--- src/rtl/hamming_weight_acc.sv ---
// ---------------------------------------------------------------------------
// hamming_weight_acc
//
// Streaming frame-level Hamming weight accumulator. Each accepted word is
// population-counted (ones, or zeros when in_count_zeros is set) into a
// registered stage S1. Non-last words then fold into a saturating frame
// accumulator. The last word of a frame folds in and the totals go to an
// output register, which holds until downstream consumes them.
//
// Parameters
//   DATA_WIDTH : input word width in bits (power of two, >= 8)
//   ACC_WIDTH  : width of the frame weight accumulator and the word counter
//
// Ports
//   clk            : clock, rising edge
//   rst            : asynchronous active-high reset
//   in_valid       : input word valid
//   in_ready       : block can accept a word this cycle
//   in_data        : word to weigh
//   in_last        : final word of the frame
//   in_count_zeros : 1 = count zero bits of this word, 0 = count one bits
//   out_valid      : frame result valid
//   out_ready      : downstream accepts the result
//   out_weight     : total frame weight, saturated
//   out_words      : number of words in the frame, saturated
//   out_sat        : weight or word count clamped during the frame
// ---------------------------------------------------------------------------
module hamming_weight_acc #(
  parameter int DATA_WIDTH = 32,
  parameter int ACC_WIDTH  = 16
) (
  input  logic                  clk,
  input  logic                  rst,
  input  logic                  in_valid,
  output logic                  in_ready,
  input  logic [DATA_WIDTH-1:0] in_data,
  input  logic                  in_last,
  input  logic                  in_count_zeros,
  output logic                  out_valid,
  input  logic                  out_ready,
  output logic [ACC_WIDTH-1:0]  out_weight,
  output logic [ACC_WIDTH-1:0]  out_words,
  output logic                  out_sat
);

  localparam int LEVELS          = $clog2(DATA_WIDTH);
  localparam int WORD_WEIGHT_LEN = LEVELS + 1;
  // Zero padding that widens a per-word weight to the accumulator sum width.
  localparam int PAD_WIDTH       = ACC_WIDTH + 1 - WORD_WEIGHT_LEN;

  // -------------------------------------------------------------------------
  // Population count: balanced adder tree. Level gi holds DATA_WIDTH>>gi
  // partial sums, each gi+1 bits wide, so no level carries excess width.
  // -------------------------------------------------------------------------
  logic [DATA_WIDTH-1:0]      pc_src;
  logic [WORD_WEIGHT_LEN-1:0] word_weight;

  assign pc_src = in_count_zeros ? ~in_data : in_data;

  genvar gi, gj;
  generate
    for (gi = 0; gi <= LEVELS; gi++) begin : g_lvl
      localparam int NODES = DATA_WIDTH >> gi;
      logic [gi:0] node [NODES];
      if (gi == 0) begin : g_leaf
        for (gj = 0; gj < NODES; gj++) begin : g_bit
          assign node[gj] = pc_src[gj];
        end
      end else begin : g_add
        for (gj = 0; gj < NODES; gj++) begin : g_pair
          assign node[gj] = {1'b0, g_lvl[gi-1].node[2*gj]}
                          + {1'b0, g_lvl[gi-1].node[2*gj+1]};
        end
      end
    end
  endgenerate

  assign word_weight = g_lvl[LEVELS].node[0];

  // -------------------------------------------------------------------------
  // State
  // -------------------------------------------------------------------------
  logic                       s1_valid_q,  s1_valid_d;
  logic [WORD_WEIGHT_LEN-1:0] s1_weight_q, s1_weight_d;
  logic                       s1_last_q,   s1_last_d;
  logic [ACC_WIDTH-1:0]       acc_q,       acc_d;
  logic [ACC_WIDTH-1:0]       cnt_q,       cnt_d;
  logic                       sat_q,       sat_d;
  logic                       out_valid_q, out_valid_d;
  logic [ACC_WIDTH-1:0]       out_weight_q, out_weight_d;
  logic [ACC_WIDTH-1:0]       out_words_q,  out_words_d;
  logic                       out_sat_q,    out_sat_d;

  // -------------------------------------------------------------------------
  // Handshake and saturating sums
  // -------------------------------------------------------------------------
  logic                 out_free;
  logic                 s1_adv;
  logic                 accept;
  logic [ACC_WIDTH:0]   acc_sum;
  logic [ACC_WIDTH:0]   cnt_sum;
  logic                 acc_clamp;
  logic                 cnt_clamp;
  logic [ACC_WIDTH-1:0] acc_sat;
  logic [ACC_WIDTH-1:0] cnt_sat;

  // The output register can take a new result if empty or emptying now.
  assign out_free = ~out_valid_q | out_ready;
  // Non-last words always drain into the accumulator; a last word needs room.
  assign s1_adv   = s1_valid_q & (~s1_last_q | out_free);
  assign in_ready = ~s1_valid_q | s1_adv;
  assign accept   = in_valid & in_ready;

  // One extra bit catches the overflow that triggers clamping.
  assign acc_sum   = {1'b0, acc_q} + {{PAD_WIDTH{1'b0}}, s1_weight_q};
  assign cnt_sum   = {1'b0, cnt_q} + {{ACC_WIDTH{1'b0}}, 1'b1};
  assign acc_clamp = acc_sum[ACC_WIDTH];
  assign cnt_clamp = cnt_sum[ACC_WIDTH];
  assign acc_sat   = acc_clamp ? {ACC_WIDTH{1'b1}} : acc_sum[ACC_WIDTH-1:0];
  assign cnt_sat   = cnt_clamp ? {ACC_WIDTH{1'b1}} : cnt_sum[ACC_WIDTH-1:0];

  always_comb begin
    s1_valid_d   = s1_valid_q;
    s1_weight_d  = s1_weight_q;
    s1_last_d    = s1_last_q;
    acc_d        = acc_q;
    cnt_d        = cnt_q;
    sat_d        = sat_q;
    out_valid_d  = out_valid_q;
    out_weight_d = out_weight_q;
    out_words_d  = out_words_q;
    out_sat_d    = out_sat_q;

    // Stage 1 load / drain.
    if (accept) begin
      s1_valid_d  = 1'b1;
      s1_weight_d = word_weight;
      s1_last_d   = in_last;
    end else if (s1_adv) begin
      s1_valid_d  = 1'b0;
    end

    // Result consumed; a fresh load below overrides this in the same edge.
    if (out_valid_q && out_ready) begin
      out_valid_d = 1'b0;
    end

    // Stage 2: accumulate, or close the frame.
    if (s1_adv) begin
      if (!s1_last_q) begin
        acc_d = acc_sat;
        cnt_d = cnt_sat;
        sat_d = sat_q | acc_clamp | cnt_clamp;
      end else begin
        out_valid_d  = 1'b1;
        out_weight_d = acc_sat;
        out_words_d  = cnt_sat;
        out_sat_d    = sat_q | acc_clamp | cnt_clamp;
        acc_d        = '0;
        cnt_d        = '0;
        sat_d        = 1'b0;
      end
    end
  end

  always_ff @(posedge clk or posedge rst) begin
    if (rst) begin
      s1_valid_q   <= 1'b0;
      s1_weight_q  <= '0;
      s1_last_q    <= 1'b0;
      acc_q        <= '0;
      cnt_q        <= '0;
      sat_q        <= 1'b0;
      out_valid_q  <= 1'b0;
      out_weight_q <= '0;
      out_words_q  <= '0;
      out_sat_q    <= 1'b0;
    end else begin
      s1_valid_q   <= s1_valid_d;
      s1_weight_q  <= s1_weight_d;
      s1_last_q    <= s1_last_d;
      acc_q        <= acc_d;
      cnt_q        <= cnt_d;
      sat_q        <= sat_d;
      out_valid_q  <= out_valid_d;
      out_weight_q <= out_weight_d;
      out_words_q  <= out_words_d;
      out_sat_q    <= out_sat_d;
    end
  end

  assign out_valid  = out_valid_q;
  assign out_weight = out_weight_q;
  assign out_words  = out_words_q;
  assign out_sat    = out_sat_q;

endmodule

--- config.mk ---
export PLATFORM = asap7
export DESIGN_NAME = hamming_weight_acc
export DESIGN_NICKNAME = d
export VERILOG_FILES = /design/src/rtl/hamming_weight_acc.sv
export SDC_FILE = /design/constraint.sdc
export NUM_CORES = 1
export LEC_CHECK = 0
export CORE_ASPECT_RATIO = 1.4
export CORE_MARGIN = 1.5
export CORE_UTILIZATION = 30
export CORNER = BC
export CTS_CLUSTER_DIAMETER = 50
export DETAILED_ROUTE_END_ITERATION = 8
export DONT_BUFFER_PORTS = 1
export GPL_TIMING_DRIVEN = 0
export PLACE_DENSITY_LB_ADDON = 0.08
export SYNTH_ARGS = -nofsm -noshare
export SYNTH_HDL_FRONTEND = slang
export SYNTH_SLANG_ARGS = --single-unit
--- constraint.sdc ---
# times in ps, capacitances in fF
create_clock -name clk -period 1210 [get_ports clk]
set_input_delay 242 -clock clk [delete_from_list [all_inputs] [get_ports clk]]
set_output_delay 242 -clock clk [all_outputs]
set_load 2 [all_outputs]
==> impl_metrics.py, run 1 <==
metrics = {
    "synthesis": {
        "synth-main-ff-cell": "DFFASRHQNx1",
        "ys_warn_count": 1,
        "synth_area_um2": 74.46,
        "yosys.area.top_type_share": 0.3818,
        "synth-xor-area-share": 0.1314,
        "synthArstFlopShare": 1.000,
        "synth_largest_area_cell": "DFFASRHQNx1",
        "synthSimpleGateAreaFrac": 0.1320,
        "synthAdderAreaFrac": 0.07891,
        "synthTopCellsByArea": "DFFASRHQNx1 (38%), XNOR2x2 (6.7%), XOR2x2 (6.5%), FAx1 (6.3%), INVx1 (5.1%)",
        "synth.distinct_cells": 36,
        "synth.most_common_cell": "INVx1",
        "yosysSeqAreaShare": 0.3818,
        "synth_compound_area_frac": 0.1899,
        "synth_common_cells": "INVx1 (87), DFFASRHQNx1 (75), OA21x2 (33)",
        "synth_comb_area_leader": "compound AO/OA/AOI/OAI gates",
        "synth_seq_cells": 75,
        "synth_cells": 522,
        "post_synth.cell_area_avg_um2": 0.1426,
    },
    "final_layout": {
        "ff_latch_area_um2": 28.43,
        "layout-drive-gt1-share": 0.3143,
        "utilization": 0.3457,
        "fin_area_um2": 84.32,
        "area_growth_pct": 13.24,
        "final_nets": 670,
        "insertedDiodeCount": 0,
        "fillers": 1213,
        "multi_input_area_um2": 39.63,
    },
    "global_routing": {
        "grt_overflow": 0,
        "grt_pass1_wl_mm": 2.616,
        "grt_use_total": 0.06082,
        "grt_max_degree": 32,
        "grt_pass1_vias": 4619,
    },
    "sta": {
        "max_freq_mhz": 1409,
        "rsz0062_at_grt": "false",
        "holdWs_ps": 38.09,
        "tightest_slew_ps": 80.28,
        "period_needed_ps": 709.5,
        "period_share": 0.5864,
        "max_slew_margin": 0.7491,
        "setup_slack_ps": 500.5,
        "tns_ps": 0,
        "slew_violations": 0,
        "setup_violations": 0,
        "hold_violations": 0,
        "fin_skew_ps": 4.557,
    },
    "routing": {
        "first_pass_iters": 4,
        "drt_first_iter_violations": 127,
        "drt-total-wl_mm": 1.713,
        "wl_per_cell_um": 2.284,
        "wl_m4_um": 108,
        "drcViolationCount": 0,
        "m2Wirelength_um": 554,
        "top_layer": "M5",
        "drtAntennaViolNets": 0,
        "wl_m3_um": 994,
        "num_vias": 4818,
        "via_per_inst": 6.424,
    },
    "status": {
        "status": "finished clean",
    },
    "critical_path": {
        "crit_buf_inv": 7,
        "crit_fanout": 10,
        "startpoint_type": "primary input",
        "slowest_delay_ps": 45,
        "worstSetupEndpointType": "flip-flop",
        "cp.arrival_ps": 744,
        "path_class": "in2reg",
        "crit_chain": "BUFx2 > BUFx2 > BUFx2 > XOR2x2 > FAx1 > INVx1 > FAx1 > INVx1 > FAx1 > INVx1 > FAx1 > INVx1 > FAx1 > NOR2x1 > FAx1 > MAJx2 > NOR2x1 > OR5x1 > AND3x1 > XNOR2x2 > AO21x1",
        "r2r_cells": 15,
        "r2r_start": "s1_weight_q[0]$_DFFE_PP0P_",
        "required_ps": 1245,
        "cpMostUsedCell": "FAx1",
        "slowest_stage": "FAx1",
        "crit_family": "adder cells",
        "reg2reg_setup_slack_ps": 815,
        "r2r-end": "out_weight[14]$_DFFE_PP0P_",
    },
    "die": {
        "die_area_um2": 353.0,
        "die_w_um": 16.31,
        "design.portCount": 73,
        "initial_core_util": 0.3053,
        "core_area_um2": 243.9,
        "die_y_um": 21.64,
        "row_count": 68,
    },
    "clock_tree": {
        "cts_root_buf": "BUFx4",
        "clkTransAtPathRegs_ps": 17,
        "cts_setup_buffers": 0,
        "cts_resized": 0,
        "cts_num_sinks": 75,
        "tritoncts": "done",
        "cts_buffers": 9,
        "cts-htree-levels": 3,
        "clock_latency_ps": 49,
        "hold_buffers": 0,
        "cts_buffer_depth": 2,
    },
    "placement": {
        "placed_area_um2": 82.32,
        "dpl.hpwl_mm": 1.354,
        "port_buffers": 0,
        "dpl_worst_slack_ps": 444.6,
        "place.gp.congestion": 0.5415,
    },
    "hold_path": {
        "min_from": "s1_weight_q[5]$_DFFE_PP0P_",
        "hold_depth": 1,
        "worst_hold_path.endpoint": "s1_weight_q[5]$_DFFE_PP0P_",
        "hold_class": "reg2reg",
    },
    "flow_run": {
        "max-cap-violations": 0,
    },
    "power_and_ir_drop": {
        "vdd_drop_max_v": 0.002581,
        "p_per_area_mw_per_mm2": 6314,
        "p_leak_uw": 0.04484,
    },
}
worst register-to-register path: cells and delay by family, from the launching register on:
kind | cells | stage delay (ps)
AOI/OAI and AO/OA | 2 | 28
adders and majority gates | 5 | 130
buffers and inverters | 3 | 49
DFF | 1 | 52
and+or+nand+nor | 5 | 132
where the power goes:
group	switching [uW]	total, uW	internal, uW
logic	179	346	166
clock network	32.3	72.3	40.1
registers	14.1	114	100
metrics by stage:
| stage | std cells | power [uW] |
|---|---|---|
| 6_report | 750 | 532.3 |
| 5_1_grt | 750 | 557.7 |
| 4_1_cts | 750 | 541.5 |
| 3_5_place_dp | 734 | 469.0 |
| 3_3_place_gp | 732 | 466.6 |
| 2_1_floorplan | 596 | 433.3 |
registers in the layout (all words and copies together) (netlist names):
register and count:
cnt_q 16, s1_weight_q 6, acc_q 16, out_valid 1, out_sat 1, s1_valid_q 1
out_weight 16, out_words 16, sat_q 1, s1_last_q 1
worst max path at each step:
stage,startpoint,cells past startpoint,end,slack (ps)
final,in_count_zeros,21,s1_weight_q[4]$_DFFE_PP0P_,500
after global routing,in_count_zeros,21,s1_weight_q[4]$_DFFE_PP0P_,478
after CTS,in_count_zeros,21,s1_weight_q[4]$_DFFE_PP0P_,496
after detailed placement,in_count_zeros,21,s1_weight_q[4]$_DFFE_PP0P_,445
after global placement,in_count_zeros,21,s1_weight_q[4]$_DFFE_PP0P_,448
after floorplan,in_count_zeros,21,s1_weight_q[4]$_DFFE_PP0P_,477
layer usage:
metal	global-route usage	vias up
M1	-	1762
M2	0.1079	2802
M3	0.1459	211
M4	0.01815	43
M5	0.02009	0
M6	0	0
M7	0	-
cell families after synthesis:
family,count (synthesis)
compound gates,128
buf+inv,118
simple gates,107
flops,75
xor+xnor,61
fa+ha+maj,32
other cells,1
area by class of cell:
type,instances,share of cell area
timing repair buffer,2,0.007609
sequential,75,0.3372
inverter,87,0.04531
tie,75,0.03891
multi-input combinational,328,0.4700
tap,136,0.04703
clock buffer,16,0.02369
buffer,31,0.03026
placed cells by master (no fill, tap or decap), drive strengths merged, types with 3 or more instances in the layout:
cell        n
DFFASRHQN  75
OR2        16
NAND2       9
OA211       9
MAJ         9
AOI22       7
AO32        9
OA21       33
NOR2       16
FA         23
XOR2       30
INV        87
TIEHI      75
AND2        8
OAI22       3
OAI21      20
OR5         5
BUF        49
AO21       29
OR4        10
XNOR2      31
OR3        29
AOI21      14
AND3       11
(Power assumes the default switching activity.)
==> run 2, diff against run 1 <==
clock period = 570 ps   (was 1210 ps; I/O delays follow)
==> run 2 against run 1 <==
Effect of this change: worst hold slack better by 0.26 ps; sequential power up 110%; setup slack worse by 480 ps; clock power up 99%; power up 110%; cell area down 0.17%; global-route usage down 0.066 points; non-clock buffer count unchanged; wire length down 0.23%; core utilization down 0.060 points; via count down 0.15%; largest power group unchanged; highest routed layer unchanged.
==> impl_metrics.py, run 2 (synthesis gave the netlist of run 1 again) <==
metrics = {
    "status": {
        "status": "finished clean",
    },
    "routing": {
        "drt-total-wl_mm": 1.709,
        "drtAntennaViolNets": 0,
        "drcViolationCount": 0,
        "num_vias": 4811,
        "wl_per_cell_um": 2.279,
        "via_per_inst": 6.415,
        "first_pass_iters": 4,
        "drt_first_iter_violations": 73,
    },
    "global_routing": {
        "grt_pass1_wl_mm": 2.602,
        "grt_overflow": 0,
        "grt_pass1_vias": 4584,
        "grt_max_degree": 39,
        "grt_use_total": 0.06016,
    },
    "power_and_ir_drop": {
        "vdd_drop_max_v": 0.004695,
        "power.switching_uw": 489.7,
        "p_per_area_mw_per_mm2": 13460,
        "p_leak_uw": 0.04472,
        "swShare": 0.4323,
        "pwr-share-comb": 0.659,
        "power_uw": 1133,
        "seqPwrFrac": 0.214,
        "internal-power_uw": 643.0,
        "power_frac_clock": 0.127,
    },
    "clock_tree": {
        "cts_buffers": 9,
        "cts-htree-levels": 3,
        "tritoncts": "done",
        "clkTransAtPathRegs_ps": 19,
        "cts_resized": 0,
        "cts_root_buf": "BUFx4",
        "cts_buffer_depth": 2,
        "clock_latency_ps": 50,
        "cts_num_sinks": 75,
    },
    "sta": {
        "fin_skew_ps": 4.022,
        "max_freq_mhz": 1820,
        "rsz0062_at_grt": "false",
        "period_needed_ps": 549.4,
        "period_share": 0.9639,
        "setup_violations": 0,
        "hold_violations": 0,
        "slew_violations": 0,
        "max_slew_margin": 0.5691,
        "holdWs_ps": 38.35,
        "tightest_slew_ps": 137.9,
    },
    "final_layout": {
        "area_growth_pct": 13.04,
        "fillers": 1211,
        "final_common_cell": "INVx1",
        "layout-drive-gt1-share": 0.3143,
        "insertedDiodeCount": 0,
        "layout_common_cells": "INVx1 (86), DFFASRHQNx1 (75), TIEHIx1 (75)",
        "final_nets": 670,
        "utilization": 0.3451,
    },
    "critical_path": {
        "crit_fanout": 8,
        "crit_family": "adder cells",
        "crit_cells": 21,
        "slowest_delay_ps": 51,
        "cpMostUsedCell": "FAx1",
        "required_ps": 606,
        "crit_chain": "BUFx12f > XNOR2x2 > XNOR2x2 > FAx1 > INVx1 > FAx1 > INVx1 > FAx1 > INVx1 > FAx1 > INVx1 > FAx1 > BUFx3 > NOR2x1 > FAx1 > MAJx2 > OA211x2 > AOI221x1 > AND3x1 > XNOR2x2 > AO21x1",
        "r2r_cells": 15,
        "slowest_stage": "FAx1",
        "path_class": "in2reg",
        "worstSetupEndpointType": "flip-flop",
        "cp.arrival_ps": 585,
        "startpoint_type": "primary input",
        "crit_buf_inv": 6,
    },
    "hold_path": {
        "hold_depth": 1,
        "hold_class": "reg2reg",
    },
    "die": {
        "die_y_um": 21.64,
        "die_w_um": 16.31,
        "row_count": 68,
        "initial_core_util": 0.3053,
        "design.portCount": 73,
        "die_area_um2": 353.0,
        "core_area_um2": 243.9,
    },
    "flow_run": {
        "max-cap-violations": 0,
    },
    "placement": {
        "port_buffers": 0,
        "dpl.hpwl_mm": 1.314,
        "place.gp.congestion": 0.5298,
    },
}
[run 2: changes by cell type in the layout (fill, tap and decap cells not counted), sizes merged]
cell / previous run / this run
BUF: 49 / 46
INV: 87 / 90
[run 2: layer usage]
layer / wire, um / GRT usage / up-vias
M6: 0 / 0 / 0
M2: 577 / 0.1129 / 2784
M3: 923 / 0.1350 / 221
M4: 139 / 0.02116 / 44
M7: 0 / 0 / -
M1: - / - / 1762
M5: 68 / 0.02216 / 0
[run 2: through the flow]
| step | area [um^2] | TNS (ps) | worst slack, ps | instances |
|---|---|---|---|---|
| 2_1_floorplan | 77.97 | -9.846 | -9.846 | 596 |
| 3_3_place_gp | 81.94 | -99.63 | -55.55 | 732 |
| 3_5_place_dp | 82.27 | -111.4 | -59.14 | 733 |
| 4_1_cts | 84.17 | 0 | 7.215 | 750 |
| 5_1_grt | 84.17 | 0 | 0.4050 | 750 |
| 6_report | 84.17 | 0 | 20.59 | 750 |
[run 2: final cells by class]
class,count,area [um^2],share of cell area
repair buffers,2,0.4082,0.004850
inverters,87,3.820,0.04538
well taps,136,3.966,0.04712
multi-input cells,328,39.63,0.4708
plain buffers,31,2.829,0.03360
flip-flops and latches,75,28.43,0.3378
clock inverters,3,0.2333,0.002772
tie cells,75,3.281,0.03897
clock buffers,13,1.575,0.01871
[run 2: worst paths after layout]
kind                       slack, ps                    endpoint                       start
min in group asynchronous         80   out_weight[8]$_DFFE_PP0P_                         rst
hold / removal                    38  s1_weight_q[5]$_DFFE_PP0P_  s1_weight_q[5]$_DFFE_PP0P_
hold reg to reg                   38  s1_weight_q[5]$_DFFE_PP0P_  s1_weight_q[5]$_DFFE_PP0P_
setup / recovery                  21  s1_weight_q[4]$_DFFE_PP0P_              in_count_zeros
max in group asynchronous        410        cnt_q[4]$_DFFE_PP0P_                         rst
setup reg to reg                 176  out_weight[14]$_DFFE_PP0P_  s1_weight_q[0]$_DFFE_PP0P_
[run 2: power groups by stage]
stage	Sequential (uW)	Clock, uW	Combinational, uW
floorplan	245	0	678
global placement	248	0	744
detailed placement	247	0	749
CTS	243	147	759
global route	245	154	790
finish	242	144	747
[run 2: repair_timing]
item / in CTS / in global routing
gates cloned: 0 / 0
setup buffers: 1 / 0
setup endpoints to repair: 1 / 1
pin swaps: 1 / 5
hold buffers: 0 / 0
